File: src/rtl/rng_word_collector_if.sv
// Bus bundle between the random-word collector, its TRNG source and its word consumer.
//
// Handshakes:
//   raw bit : the collector takes RANDOM in a cycle where BIT_READY=1 and its own
//             ACK=0, then pulses ACK for exactly the next cycle; BIT_READY seen
//             while ACK=1 is ignored, so at most one raw bit is taken per 2 cycles.
//   word    : WORD/WORD_VALID hold steady until WORD_READY=1; a transfer happens in
//             any cycle with WORD_VALID=1 and WORD_READY=1 (WORD_READY may already
//             be high when WORD_VALID rises).
interface rng_word_collector_if #(
    parameter int WIDTH = 16
);
    logic             START;
    logic             EN;
    logic             RANDOM;
    logic             BIT_READY;
    logic             ACK;
    logic [WIDTH-1:0] WORD;
    logic             WORD_VALID;
    logic             WORD_READY;
    logic             BUSY;
    logic             FAULT;

    // Collector side
    modport master (
        input  START, RANDOM, BIT_READY, WORD_READY,
        output EN, ACK, WORD, WORD_VALID, BUSY, FAULT
    );

    // Environment side (TRNG, controller and word consumer)
    modport slave (
        output START, RANDOM, BIT_READY, WORD_READY,
        input  EN, ACK, WORD, WORD_VALID, BUSY, FAULT
    );
endinterface

File: src/rtl/rng_word_collector.sv
// Collects raw TRNG bits into a WIDTH-bit word (LSB first), with optional von
// Neumann debiasing and a repetition-count health test that latches a fault.
module rng_word_collector #(
    parameter int WIDTH      = 16,
    parameter int DEBIAS     = 0,
    parameter int CONTINUOUS = 0,
    parameter int REP_LIMIT  = 32
) (
    input  logic                  CLK,
    input  logic                  RST,
    rng_word_collector_if.master  bus,
    output logic [1:0]            dbg_state
);
    localparam int CW = $clog2(WIDTH + 1);
    localparam int RW = $clog2(REP_LIMIT + 1);

    typedef enum logic [1:0] {
        IDLE     = 2'd0,
        COLLECT  = 2'd1,
        HOLD     = 2'd2,
        FAULT_ST = 2'd3
    } state_t;

    state_t          state, state_n;
    logic [CW-1:0]   count, count_n;
    logic [WIDTH-1:0] word, word_n;
    logic            pair_full, pair_full_n;
    logic            pair_bit, pair_bit_n;
    logic [RW-1:0]   rep_cnt, rep_cnt_n;
    logic            last_bit, last_bit_n;
    logic            ack, ack_n;
    logic            en_q, busy_q, valid_q, fault_q;
    logic            take, emit, emit_bit, restart;

    // Next-state, bit intake, debiasing, word assembly and repetition test
    always_comb begin
        state_n     = state;
        count_n     = count;
        word_n      = word;
        pair_full_n = pair_full;
        pair_bit_n  = pair_bit;
        rep_cnt_n   = rep_cnt;
        last_bit_n  = last_bit;
        ack_n       = 1'b0;
        take        = 1'b0;
        emit        = 1'b0;
        emit_bit    = 1'b0;
        restart     = 1'b0;

        case (state)
            IDLE: begin
                if (bus.START) begin
                    state_n = COLLECT;
                    restart = 1'b1;
                end
            end
            COLLECT: begin
                // One bit per handshake: a bit offered while ACK is high is not taken.
                take = bus.BIT_READY && !ack;
                if (take) begin
                    ack_n = 1'b1;
                    // Run length of identical raw bits; a cleared counter starts a new run.
                    if (rep_cnt != '0 && bus.RANDOM == last_bit) begin
                        rep_cnt_n = rep_cnt + 1'b1;
                    end else begin
                        rep_cnt_n = RW'(1);
                    end
                    last_bit_n = bus.RANDOM;

                    if (DEBIAS == 0) begin
                        emit     = 1'b1;
                        emit_bit = bus.RANDOM;
                    end else if (!pair_full) begin
                        pair_full_n = 1'b1;
                        pair_bit_n  = bus.RANDOM;
                    end else begin
                        // 01 -> 0, 10 -> 1: the emitted bit equals the first of the pair.
                        pair_full_n = 1'b0;
                        if (pair_bit != bus.RANDOM) begin
                            emit     = 1'b1;
                            emit_bit = pair_bit;
                        end
                    end

                    if (emit) begin
                        for (int i = 0; i < WIDTH; i++) begin
                            if (count == CW'(i)) word_n[i] = emit_bit;
                        end
                        count_n = count + 1'b1;
                    end

                    // A health-test failure wins over a word completing on the same bit.
                    if (rep_cnt_n == RW'(REP_LIMIT)) begin
                        state_n = FAULT_ST;
                        word_n  = '0;
                    end else if (count_n == CW'(WIDTH)) begin
                        state_n = HOLD;
                    end
                end
                // START restarts the word; an in-flight ACK still goes out.
                if (bus.START) begin
                    state_n = COLLECT;
                    restart = 1'b1;
                end
            end
            HOLD: begin
                if (bus.WORD_READY) begin
                    if (CONTINUOUS != 0) begin
                        state_n = COLLECT;
                        restart = 1'b1;
                    end else begin
                        state_n = IDLE;
                    end
                end
            end
            FAULT_ST: begin
                if (bus.START) begin
                    state_n = COLLECT;
                    restart = 1'b1;
                end
            end
            default: state_n = IDLE;
        endcase

        if (restart) begin
            count_n     = '0;
            word_n      = '0;
            pair_full_n = 1'b0;
            rep_cnt_n   = '0;
        end
    end

    // State and datapath registers; status outputs are registered decodes of the next state
    always_ff @(posedge CLK) begin
        if (RST) begin
            state     <= IDLE;
            count     <= '0;
            word      <= '0;
            pair_full <= 1'b0;
            pair_bit  <= 1'b0;
            rep_cnt   <= '0;
            last_bit  <= 1'b0;
            ack       <= 1'b0;
            en_q      <= 1'b0;
            busy_q    <= 1'b0;
            valid_q   <= 1'b0;
            fault_q   <= 1'b0;
        end else begin
            state     <= state_n;
            count     <= count_n;
            word      <= word_n;
            pair_full <= pair_full_n;
            pair_bit  <= pair_bit_n;
            rep_cnt   <= rep_cnt_n;
            last_bit  <= last_bit_n;
            ack       <= ack_n;
            en_q      <= (state_n == COLLECT);
            busy_q    <= (state_n == COLLECT);
            valid_q   <= (state_n == HOLD);
            fault_q   <= (state_n == FAULT_ST);
        end
    end

    assign bus.EN         = en_q;
    assign bus.ACK        = ack;
    assign bus.WORD       = word;
    assign bus.WORD_VALID = valid_q;
    assign bus.BUSY       = busy_q;
    assign bus.FAULT      = fault_q;
    assign dbg_state      = state;
endmodule

File: src/flat_wrapper.sv
// flat-port wrapper written by rule: the top's interface ports become plain ports
module rng_word_collector_flat 
#(
    parameter int WIDTH      = 16,
    parameter int DEBIAS     = 0,
    parameter int CONTINUOUS = 0,
    parameter int REP_LIMIT  = 32
)
  (CLK, RST, dbg_state, bus_START, bus_RANDOM, bus_BIT_READY, bus_WORD_READY, bus_EN, bus_ACK, bus_WORD, bus_WORD_VALID, bus_BUSY, bus_FAULT);
  rng_word_collector_if #(.WIDTH(WIDTH)) bus_i ();
  input  logic CLK;
  input  logic RST;
  output logic [1:0] dbg_state;
  input wire logic [$bits(bus_i.START)-1:0] bus_START;
  input wire logic [$bits(bus_i.RANDOM)-1:0] bus_RANDOM;
  input wire logic [$bits(bus_i.BIT_READY)-1:0] bus_BIT_READY;
  input wire logic [$bits(bus_i.WORD_READY)-1:0] bus_WORD_READY;
  output wire logic [$bits(bus_i.EN)-1:0] bus_EN;
  output wire logic [$bits(bus_i.ACK)-1:0] bus_ACK;
  output wire logic [$bits(bus_i.WORD)-1:0] bus_WORD;
  output wire logic [$bits(bus_i.WORD_VALID)-1:0] bus_WORD_VALID;
  output wire logic [$bits(bus_i.BUSY)-1:0] bus_BUSY;
  output wire logic [$bits(bus_i.FAULT)-1:0] bus_FAULT;
  assign bus_i.START = bus_START;
  assign bus_i.RANDOM = bus_RANDOM;
  assign bus_i.BIT_READY = bus_BIT_READY;
  assign bus_i.WORD_READY = bus_WORD_READY;
  assign bus_EN = bus_i.EN;
  assign bus_ACK = bus_i.ACK;
  assign bus_WORD = bus_i.WORD;
  assign bus_WORD_VALID = bus_i.WORD_VALID;
  assign bus_BUSY = bus_i.BUSY;
  assign bus_FAULT = bus_i.FAULT;
  rng_word_collector #(.WIDTH(WIDTH), .DEBIAS(DEBIAS), .CONTINUOUS(CONTINUOUS), .REP_LIMIT(REP_LIMIT)) u_core (.CLK(CLK), .RST(RST), .bus(bus_i), .dbg_state(dbg_state));
endmodule
File: config.mk
export PLATFORM = asap7
export DESIGN_NAME = rng_word_collector_flat
export DESIGN_NICKNAME = d
export VERILOG_FILES = /design/src/rtl/rng_word_collector_if.sv /design/src/rtl/rng_word_collector.sv /design/src/flat_wrapper.sv
export SDC_FILE = /design/constraint.sdc
export NUM_CORES = 1
export LEC_CHECK = 0
export BUFFER_PORTS_ARGS = -buffer_cell BUFx2_ASAP7_75t_R
export CAP_MARGIN = 20
export CORE_ASPECT_RATIO = 0.7
export CORE_MARGIN = 1.2
export CORE_UTILIZATION = 46
export CORNER = BC
export CTS_CLUSTER_DIAMETER = 25
export DETAILED_ROUTE_END_ITERATION = 8
export PLACE_DENSITY = 0.76
export REMOVE_ABC_BUFFERS = 1
export SYNTH_ARGS = -nofsm -noshare
export SYNTH_HDL_FRONTEND = slang
export SYNTH_SLANG_ARGS = --single-unit
File: constraint.sdc
# times in ps, capacitances in fF
create_clock -name CLK -period 420 [get_ports CLK]
set_input_delay 21 -clock CLK [delete_from_list [all_inputs] [get_ports CLK]]
set_output_delay 21 -clock CLK [all_outputs]
set_load 2 [all_outputs]
==> impl_metrics.tcl, run 1 <==
set metrics [dict create \
    status "finished, final reports clean" \
    clockRootBuffer "BUFx2" \
    cp_slowest_cell "DFFHQNx1" \
    boundaryPins 29 \
    skew_ps 3.07 \
    ff2ff_path_depth 6 \
    overflow 0 \
    drt-initial-drc-count 34 \
    p_per_area_mw_per_mm2 6980 \
    postCtsSetupBuffers 0 \
    synth_cell_types 38 \
    holdPathEnd "u_core.last_bit$_SDFFE_PP0P_" \
    hold_path_class "primary input to register" \
    critPathCaptureType "register" \
    critPathRequiredTime_ps 452 \
    final_max_slew_viol_count 0 \
    fmax_mhz 4770 \
    globalRouteTotalUtil_pct 5.87 \
    dieArea_um2 102 \
    finalCritPeriodShare_pct 49.9 \
    grt_max_degree 21 \
    fin_cells 277 \
    max-vdd-ir-drop_mv 2.49 \
    wl_um 463 \
    drt-pass1-iter-count 4 \
    avgSynthCellArea_um2 0.129 \
    wl_m2_um 202 \
    r2r_slack_ps 210 \
    clock_latency_ps 37 \
    worstSetupPathType "register to register" \
    via_per_inst 6.65 \
    ant_nets 0 \
    hold_path_depth 2 \
    fin_crit_ps 210 \
    drc_errors 0 \
    cts_hold_buffers 0 \
    reg2reg_to "u_core.bus.FAULT$_SDFF_PP0_" \
    cp_max_fo 16 \
    cts_tree "done" \
    cp-start-kind "register" \
    r2r_start "u_core.dbg_state[0]$_SDFF_PP0_" \
    numCtsBuffers 5 \
    wl_m3_um 203 \
    rsz0062_at_grt "no" \
    fin_tns_setup_ps 0 \
    arrival_ps 242 \
    clk_pin_slew_ps 22 \
    die_h_um 8.80 \
    rows 23 \
    post_cts_resized 0 \
    p_leak_nw 17.8 \
    slew_headroom_pct 69.9 \
    crit_chain "INVx5 -> AND3x1 -> AOI22x1 -> OA21x2 -> INVx2 -> AND2x4" \
    area_growth_pct 8.83 \
    ys_warn_count 1 \
    die_w_um 11.5 \
    clk_path_buf_depth 2 \
    gp_congestion 0.564 \
    dp.final_hpwl_um 352 \
    ys_ff_latch 34 \
    syn_inst 208 \
    drive_gt1_share_pct 33.8 \
    setup_viol 0 \
    vias 1843 \
    max-cap-violations 0 \
    grt_pass1_wl_um 779 \
    hp-start "bus_RANDOM" \
    nFillCells 306 \
    port_buffers 28 \
    wl_per_cell_um 1.67 \
    hold_viol 0 \
    clock_sinks 34 \
    antenna_cells 0 \
    placedCellCount 270 \
    fin_nets 237 \
    wl_m4_um 44 \
    initial_utilization_pct 47.7 \
    tightest_slew_ps 96.2 \
    coreArea_um2 56.3 \
    syn_area_um2 26.9 \
    yosysSeqAreaShare_pct 36.9 \
    htreeDepth 2 \
    critPathMaxStageDelay_ps 59 \
    first_global_vias 1708 \
]
==> cell usage after synthesis (all sizes together) <==
master	number	share of area (%)
NAND2	14	4.6
AOI211	2	1.3
OR5	1	0.43
AO32	7	3.0
OA21	11	4.2
OA31	1	0.81
XNOR2	2	1.2
OA211	3	1.3
OR3	9	2.9
BUF	12	5.6
XOR2	1	0.65
AND4	6	2.3
AO21	3	0.98
NOR2	8	3.0
AO22	3	1.5
INV	32	5.6
AND2	17	6.4
OR2	2	0.65
OR4	6	2.3
AND5	4	2.4
NOR3	2	1.2
OA22	1	0.54
OAI21	1	0.43
AOI21	10	4.3
AOI22	1	0.54
AND3	15	4.9
DFFHQN	34	37
==> stage by stage <==
stage / total power [mW] / worst slack, ps / util, % / area (µm²) / hold slack (ps)
floorplan: 0.143 / 218 / - / 25.4 / 31.6
global placement: 0.148 / 210 / 51.1 / 28.8 / 44.7
detailed placement: 0.148 / 208 / 51.1 / 28.8 / 45.2
CTS: 0.205 / 212 / 52.0 / 29.3 / 8.55
global route: 0.209 / 204 / 52.0 / 29.3 / 7.76
finish: 0.204 / 210 / 52.0 / 29.3 / 8.35
==> registers in the layout, indices dropped and copies added (netlist names) <==
signal	count
u_core.bus.WORD	16
u_core.rep_cnt	6
u_core.count	5
u_core.dbg_state	2
u_core.bus.ACK	1
u_core.bus.EN	1
u_core.bus.FAULT	1
u_core.bus.WORD_VALID	1
u_core.last_bit	1
==> power by group <==
group / leakage (nW) / switching, mW / internal [mW] / total [mW]
sequential: 5.59 / 0.00187 / 0.122 / 0.124
clock: 0.304 / 0.0393 / 0.0221 / 0.0615
combinational: 11.9 / 0.0108 / 0.00773 / 0.0186
total: 17.8 / 0.0521 / 0.152 / 0.204
==> final cells by class <==
class / instances / area, µm² / share of cell area, %
inverter: 32 / 1.52 / 5.18
sequential: 34 / 9.91 / 33.9
timing repair buffer: 28 / 2.04 / 6.97
multi-input combinational: 130 / 14.0 / 47.7
clock buffer: 7 / 0.510 / 1.74
tap: 46 / 1.34 / 4.58
==> per-layer routing <==
| layer | share of wire, % | global-route usage, % | up-vias |
|---|---|---|---|
| M1 | - | - | 755 |
| M2 | 44 | 13.7 | 980 |
| M3 | 44 | 10.6 | 90 |
| M4 | 9.5 | 2.90 | 18 |
| M5 | 2.8 | 1.42 | 0 |
| M6 | 0 | 0 | 0 |
| M7 | 0 | 0 | - |
==> critical path, delay by kind of cell, from the launching register on <==
kind,cells,cell delay [ps]
AOI/OAI and AO/OA,2,56
and+or+nand+nor,2,64
DFF,1,59
buffers and inverters,2,21
==> worst max path at each step <==
| stage | startpoint | endpoint | slack, ps |
|---|---|---|---|
| finish | u_core.dbg_state[0]$_SDFF_PP0_ | u_core.bus.FAULT$_SDFF_PP0_ | 210 |
| global route | u_core.dbg_state[0]$_SDFF_PP0_ | u_core.bus.FAULT$_SDFF_PP0_ | 204 |
| CTS | u_core.dbg_state[0]$_SDFF_PP0_ | u_core.bus.FAULT$_SDFF_PP0_ | 212 |
| detailed placement | u_core.dbg_state[0]$_SDFF_PP0_ | u_core.bus.FAULT$_SDFF_PP0_ | 208 |
| global placement | u_core.dbg_state[0]$_SDFF_PP0_ | u_core.bus.FAULT$_SDFF_PP0_ | 210 |
| floorplan | u_core.dbg_state[0]$_SDFF_PP0_ | u_core.bus.FAULT$_SDFF_PP0_ | 218 |
==> placed cells by master (no fill, tap or decap), types with 4 or more instances in the layout <==
cell type / instances
OA21x2: 11
AO32x1: 7
AND3x1: 14
OR3x1: 9
BUFx2: 35
DFFHQNx1: 34
NOR2x1: 6
INVx1: 29
AOI21x1: 10
OR4x1: 6
AND4x1: 6
AND2x2: 13
NAND2x1: 14
AND2x4: 4
==> cell families after synthesis <==
group / count (synthesis) / share of synthesized area, %
compound gates: 43 / 18.9
flops: 34 / 36.9
simple gates: 84 / 31.1
xor+xnor: 3 / 1.90
buf+inv: 44 / 11.3
Note: power is estimated with default switching activity, not from simulation.
==> run 2: changes to the inputs <==
ABC_AREA = 1   (was unset)
PLACE_DENSITY = 0.75   (was 0.76)
clock period = 210 ps   (was 420 ps; I/O delays follow)
==> run 2 against run 1 <==
Compared with the run above: maximum frequency increased by 10%; non-clock buffer count increased by 12; utilization increased by 3.0 points; power increased to 2.6 times the previous value; global-route usage increased by 0.074 points; clock skew decreased by 0.22 ps; count of clock-buffer cells in the layout increased by 1; sequential power increased by 99%; critical path type unchanged; critical endpoint is now u_core.rep_cnt[5]$_SDFFE_PP0P_.
==> impl_metrics.tcl, run 2 <==
set metrics [dict create \
    status "finished, final reports clean" \
    fmax_mhz 5250 \
    avgSynthCellArea_um2 0.118 \
    wl_um 489 \
    worstSetupPathType "register to register" \
    total_power_uw 523 \
    hold_viol 0 \
    async_flop_share_pct 0 \
    r2r_start "u_core.rep_cnt[3]$_SDFFE_PP0P_" \
    nFillCells 320 \
    coreArea_um2 60.9 \
    max-cap-violations 0 \
    fin_crit_ps 191 \
    antenna_cells 0 \
    hold_path_class "primary input to register" \
    p_int_uw 401 \
    grt_pass1_wl_um 813 \
    final_common_cell "INVx1" \
    dieArea_um2 107 \
    p_switching_uw 121 \
    ys_top_cells_by_count "INVx1, NAND2x1, DFFHQNx1, AOI21x1, AO21x1" \
    drt-pass1-iter-count 3 \
    finalCritPeriodShare_pct 90.8 \
    r2r_slack_ps 19 \
    ys_warn_count 1 \
    slew_headroom_pct 81.5 \
    yosysTopAreaCellShare_pct 34.3 \
    fin_nets 287 \
    rows 24 \
    holdPathEnd "u_core.bus.WORD[2]$_SDFFE_PP0P_" \
    critPathCaptureType "register" \
    post-place-ws_ps 20.7 \
    clkPwrFrac_pct 43.9 \
    gp_congestion 0.570 \
    synth_comb_area_leader "simple AND/OR/NAND/NOR gates" \
    yosys.area_share.simple_pct 33.0 \
    p_per_area_mw_per_mm2 15600 \
    ant_nets 0 \
    area_growth_pct 15.7 \
    hp-start "bus_RANDOM" \
    sequentialPowerShare_pct 47.3 \
    hold_slack_ps 6.41 \
    clock_latency_ps 39 \
    hold_path_depth 4 \
    first_global_vias 1898 \
    syn_area_um2 28.9 \
    synthAdderAreaFrac_pct 0 \
    cp-start-kind "register" \
    synth_xor_area_share_pct 1.11 \
    port_buffers 28 \
    numCtsBuffers 5 \
    fin_tns_setup_ps 0 \
    swShare_pct 23.2 \
    post_cts_resized 0 \
    final_max_slew_viol_count 0 \
    initial_utilization_pct 47.5 \
    rsz0062_at_grt "no" \
    ff2ff_path_depth 7 \
    yosysSeqAreaShare_pct 34.3 \
    cp_max_fo 11 \
    ys_ff_latch 34 \
    largest_reg_flops 16 \
    setup_ws_ps 19.4 \
    tightest_slew_ps 59.3 \
    critPathRequiredTime_ps 241 \
    arrival_ps 222 \
    cts_tree "done" \
    fin_cells 330 \
    setup_viol 0 \
    placedCellCount 318 \
    synthFlopType "DFFHQNx1" \
    overflow 0 \
    htreeDepth 2 \
    synth_area_leaders "DFFHQNx1, NAND2x1, AOI21x1, INVx1, AO21x1" \
    seqCellArea_um2 9.91 \
    vias 1964 \
    max-vdd-ir-drop_mv 6.12 \
    clk_pin_slew_ps 26 \
    wl_per_cell_um 1.48 \
    drc_errors 0 \
    boundaryPins 29 \
    clockRootBuffer "BUFx2" \
    via_per_inst 5.95 \
    drive_gt1_share_pct 28.7 \
    globalRouteTotalUtil_pct 5.95 \
    reg2reg_to "u_core.rep_cnt[5]$_SDFFE_PP0P_" \
    syn_inst 245 \
    synth_cell_types 27 \
    skew_ps 2.85 \
    final_cell_mix "INVx1, NAND2x1, BUFx2" \
    grt_max_degree 21 \
    p_leak_nw 21.2 \
    drt-initial-drc-count 42 \
    yosys.area.top_type "DFFHQNx1" \
    die_h_um 9.03 \
    p_comb_share_pct 8.8 \
    dp.final_hpwl_um 388 \
    multi_input_area_um2 15.7 \
    synth-compound-area-share_pct 20.3 \
    clk_path_buf_depth 2 \
    clock_sinks 34 \
    synthMostInstantiatedCell "INVx1" \
    die_w_um 11.9 \
]
run 2: worst max-delay path by stage:
stage / start / end / cells past startpoint / slack, ps
finish: u_core.rep_cnt[3]$_SDFFE_PP0P_ / u_core.rep_cnt[5]$_SDFFE_PP0P_ / 7 / 19
global route: u_core.rep_cnt[3]$_SDFFE_PP0P_ / u_core.bus.WORD[9]$_SDFFE_PP0P_ / 7 / 9
detailed placement: u_core.dbg_state[0]$_SDFF_PP0_ / u_core.rep_cnt[3]$_SDFFE_PP0P_ / 7 / 21
global placement: u_core.rep_cnt[3]$_SDFFE_PP0P_ / u_core.rep_cnt[5]$_SDFFE_PP0P_ / 7 / 22
CTS: u_core.rep_cnt[3]$_SDFFE_PP0P_ / u_core.bus.WORD[9]$_SDFFE_PP0P_ / 7 / 19
floorplan: u_core.dbg_state[1]$_SDFF_PP0_ / u_core.rep_cnt[5]$_SDFFE_PP0P_ / 7 / -0.6
run 2: area by class of cell:
cell class / instances / share of cell area, %
repair buffers: 40 / 9.24
clock buffers: 8 / 3.44
inverters: 47 / 6.50
flip-flops and latches: 34 / 29.6
well taps: 48 / 4.18
multi-input cells: 153 / 47.0
run 2: repair_timing:
item | CTS | global route
setup buffers | 0 | 0
hold buffers | 4 | 0
hold endpoints to repair | 6 | 0
run 2: cell families (layout without fill, tap and decap cells):
group,Yosys count,in the layout
and+or+nand+nor,96,96
DFF,34,34
buffers and inverters,58,95
xor gates and xnor gates,2,2
AOI/OAI and AO/OA,55,55
run 2: critical path: stages, from the launching register on:
cell      delay, ps
DFFHQNx1         55
NAND2x1          18
NOR2x1           10
AOI21x1          20
NAND2x2          19
BUFx3            23
OR4x1            28
OAI21x1           7
run 2: power by group through the flow:
stage               sequential (mW)  clock (mW)  combinational [mW]
floorplan                     0.257           0              0.0328
global placement              0.257           0              0.0442
detailed placement            0.257           0              0.0445
CTS                           0.247       0.232              0.0463
global route                  0.248       0.240              0.0484
finish                        0.247       0.229              0.0463
run 2: metrics by stage:
stage	util, %	area (µm²)
final	54.9	33.4
after global routing	54.9	33.4
after CTS	54.9	33.4
after detailed placement	52.6	32.0
after global placement	52.6	32.0
after floorplan	-	27.8
run 2: layer usage:
| metal | part of all wire [%] | GRT usage [%] | wire length [µm] |
|---|---|---|---|
| M7 | 0 | 0 | 0 |
| M6 | 0 | 0 | 0 |
| M5 | 4.7 | 2.43 | 23 |
| M4 | 7.4 | 1.86 | 36 |
| M3 | 41 | 10.3 | 199 |
| M2 | 47 | 14.5 | 228 |
==> run 3: changes to the inputs <==
CORE_UTILIZATION = 62   (was 46)
PLACE_DENSITY = 0.94   (was 0.75)
clock period = 220 ps   (was 210 ps; I/O delays follow)
==> run 3 against run 2 <==
Compared with the run above: sequential share of layout area increased by 0.92 points; maximum frequency is 7.9% lower; clock power decreased by 32%; final area down 3.0%; sequential power down 4%.
==> impl_metrics.tcl, run 3 (same netlist as run 2, synthesis figures left out) <==
set metrics [dict create \
    fmax_mhz 4830 \
    crit_chain "NOR2x2 -> NAND2x2 -> NOR3x2 -> NAND2x2 -> INVx3 -> OR4x1 -> AOI21x1" \
    clockRootBuffer "BUFx2" \
    critical_path.most_common_cell "NAND2x2" \
    drt-pass1-iter-count 4 \
    dp.final_hpwl_um 368 \
    holdPathEnd "u_core.dbg_state[0]$_SDFF_PP0_" \
    grt_pass1_wl_um 817 \
    drc_errors 0 \
    dieArea_um2 85.6 \
    overflow 0 \
    slew_headroom_pct 81.7 \
    final_max_slew_viol_count 0 \
    cp_max_fo 18 \
    clock_latency_ps 38 \
    utilization_pct 74.2 \
    hold_path_depth 3 \
    skew_ps 3.00 \
    placedCellCount 307 \
    postCtsSetupBuffers 0 \
    final_common_cell "INVx1" \
    ff2ff_path_depth 7 \
    hold_path_class "primary input to register" \
    setup_viol 0 \
    ant_nets 0 \
    final_cell_mix "INVx1, NAND2x1, BUFx2" \
    clk_path_buf_depth 2 \
    first_global_vias 1868 \
    cts_tree "done" \
    drive_gt1_share_pct 27.4 \
    final_design_area_no_fill_um2 32.4 \
    globalRouteTotalUtil_pct 7.14 \
    grt_max_degree 29 \
    rsz0062_at_grt "no" \
    coreArea_um2 43.7 \
    status "finished, final reports clean" \
    cp-start-kind "register" \
    clock_sinks 34 \
    wl_um 459 \
    initial_utilization_pct 66.1 \
    p_per_area_mw_per_mm2 13400 \
    critPathTopFamily "simple AND/OR/NAND/NOR gates" \
    area_growth_pct 12.3 \
    fin_tns_setup_ps 0 \
    critPathCaptureType "register" \
    boundaryPins 29 \
    r2r_slack_ps 13 \
    finalCritPeriodShare_pct 94.1 \
    largest_reg_flops 16 \
    via_per_inst 6.43 \
    tightest_slew_ps 58.4 \
    cp_slowest_cell "DFFHQNx1" \
    fin_crit_ps 207 \
    gp_congestion 0.547 \
    fin_nets 282 \
    reg2reg_to "u_core.bus.WORD[6]$_SDFFE_PP0P_" \
    critPathRequiredTime_ps 247 \
    port_buffers 28 \
    antenna_cells 0 \
    max-cap-violations 0 \
    rows 20 \
    arrival_ps 233 \
    vias 2039 \
    r2r_start "u_core.rep_cnt[2]$_SDFFE_PP0P_" \
    clk_pin_slew_ps 23 \
    worstSetupPathType "register to register" \
    hp-start "RST" \
    cp.buffers_inverters 1 \
    die_w_um 10.6 \
    cp_num_cells 7 \
    drt-initial-drc-count 27 \
    htreeDepth 2 \
    place_area_um2 31.5 \
    p_leak_nw 20.3 \
    die_h_um 8.11 \
    max-vdd-ir-drop_mv 4.51 \
    critPathMaxStageDelay_ps 57 \
    wl_per_cell_um 1.45 \
    hold_viol 0 \
    fin_cells 317 \
    hold_slack_ps 2.10 \
    numCtsBuffers 5 \
]
[run 3: power by group]
part | switching, mW | total, mW | internal (mW)
combinational | 0.0267 | 0.0426 | 0.0159
sequential | 0.00229 | 0.236 | 0.234
clock | 0.0779 | 0.156 | 0.0777
total | 0.107 | 0.434 | 0.327
[run 3: layer usage]
metal / up-vias / routed length, µm / track usage, %
M1: 837 / - / -
M2: 1066 / 197 / 17.7
M3: 115 / 201 / 12.4
M4: 21 / 38 / 2.17
M5: 0 / 21 / 2.94
M6: 0 / 0 / 0
M7: - / 0 / 0
[run 3: worst max path at each step]
stage                                               from                         endpoint  slack, ps
final                     u_core.rep_cnt[2]$_SDFFE_PP0P_  u_core.bus.WORD[6]$_SDFFE_PP0P_         13
after global routing      u_core.rep_cnt[2]$_SDFFE_PP0P_  u_core.bus.WORD[8]$_SDFFE_PP0P_          5
after CTS                 u_core.rep_cnt[2]$_SDFFE_PP0P_  u_core.bus.WORD[8]$_SDFFE_PP0P_         17
after detailed placement  u_core.rep_cnt[2]$_SDFFE_PP0P_  u_core.bus.WORD[3]$_SDFFE_PP0P_         20
after global placement    u_core.rep_cnt[2]$_SDFFE_PP0P_  u_core.bus.WORD[6]$_SDFFE_PP0P_         24
after floorplan           u_core.dbg_state[1]$_SDFF_PP0_   u_core.rep_cnt[5]$_SDFFE_PP0P_          9
[run 3: area by class of cell]
cell class,instances,area (µm²)
clock buffers,8,0.787
repair buffers,35,2.68
well taps,40,1.17
flip-flops and latches,34,9.91
multi-input cells,153,15.7
fillers,211,11.3
inverters,47,2.17
[run 3: stage by stage]
| stage | setup slack, ps | power, mW |
|---|---|---|
| after floorplan | 9.38 | 0.277 |
| final | 13.1 | 0.434 |
| after global routing | 4.89 | 0.445 |
| after global placement | 24.1 | 0.287 |
| after CTS | 16.9 | 0.435 |
| after detailed placement | 20.5 | 0.287 |
[run 3: worst register-to-register path, stage delays in order (launching register included)]
cell and delay, ps:
DFFHQNx1 57, NOR2x2 16, NAND2x2 14, NOR3x2 15, NAND2x2 28, INVx3 26
OR4x1 30, AOI21x1 10
[run 3: what timing repair did]
action	in CTS	in global routing
hold buffers	2	0
resized for setup	0	0
hold endpoints to repair	6	0
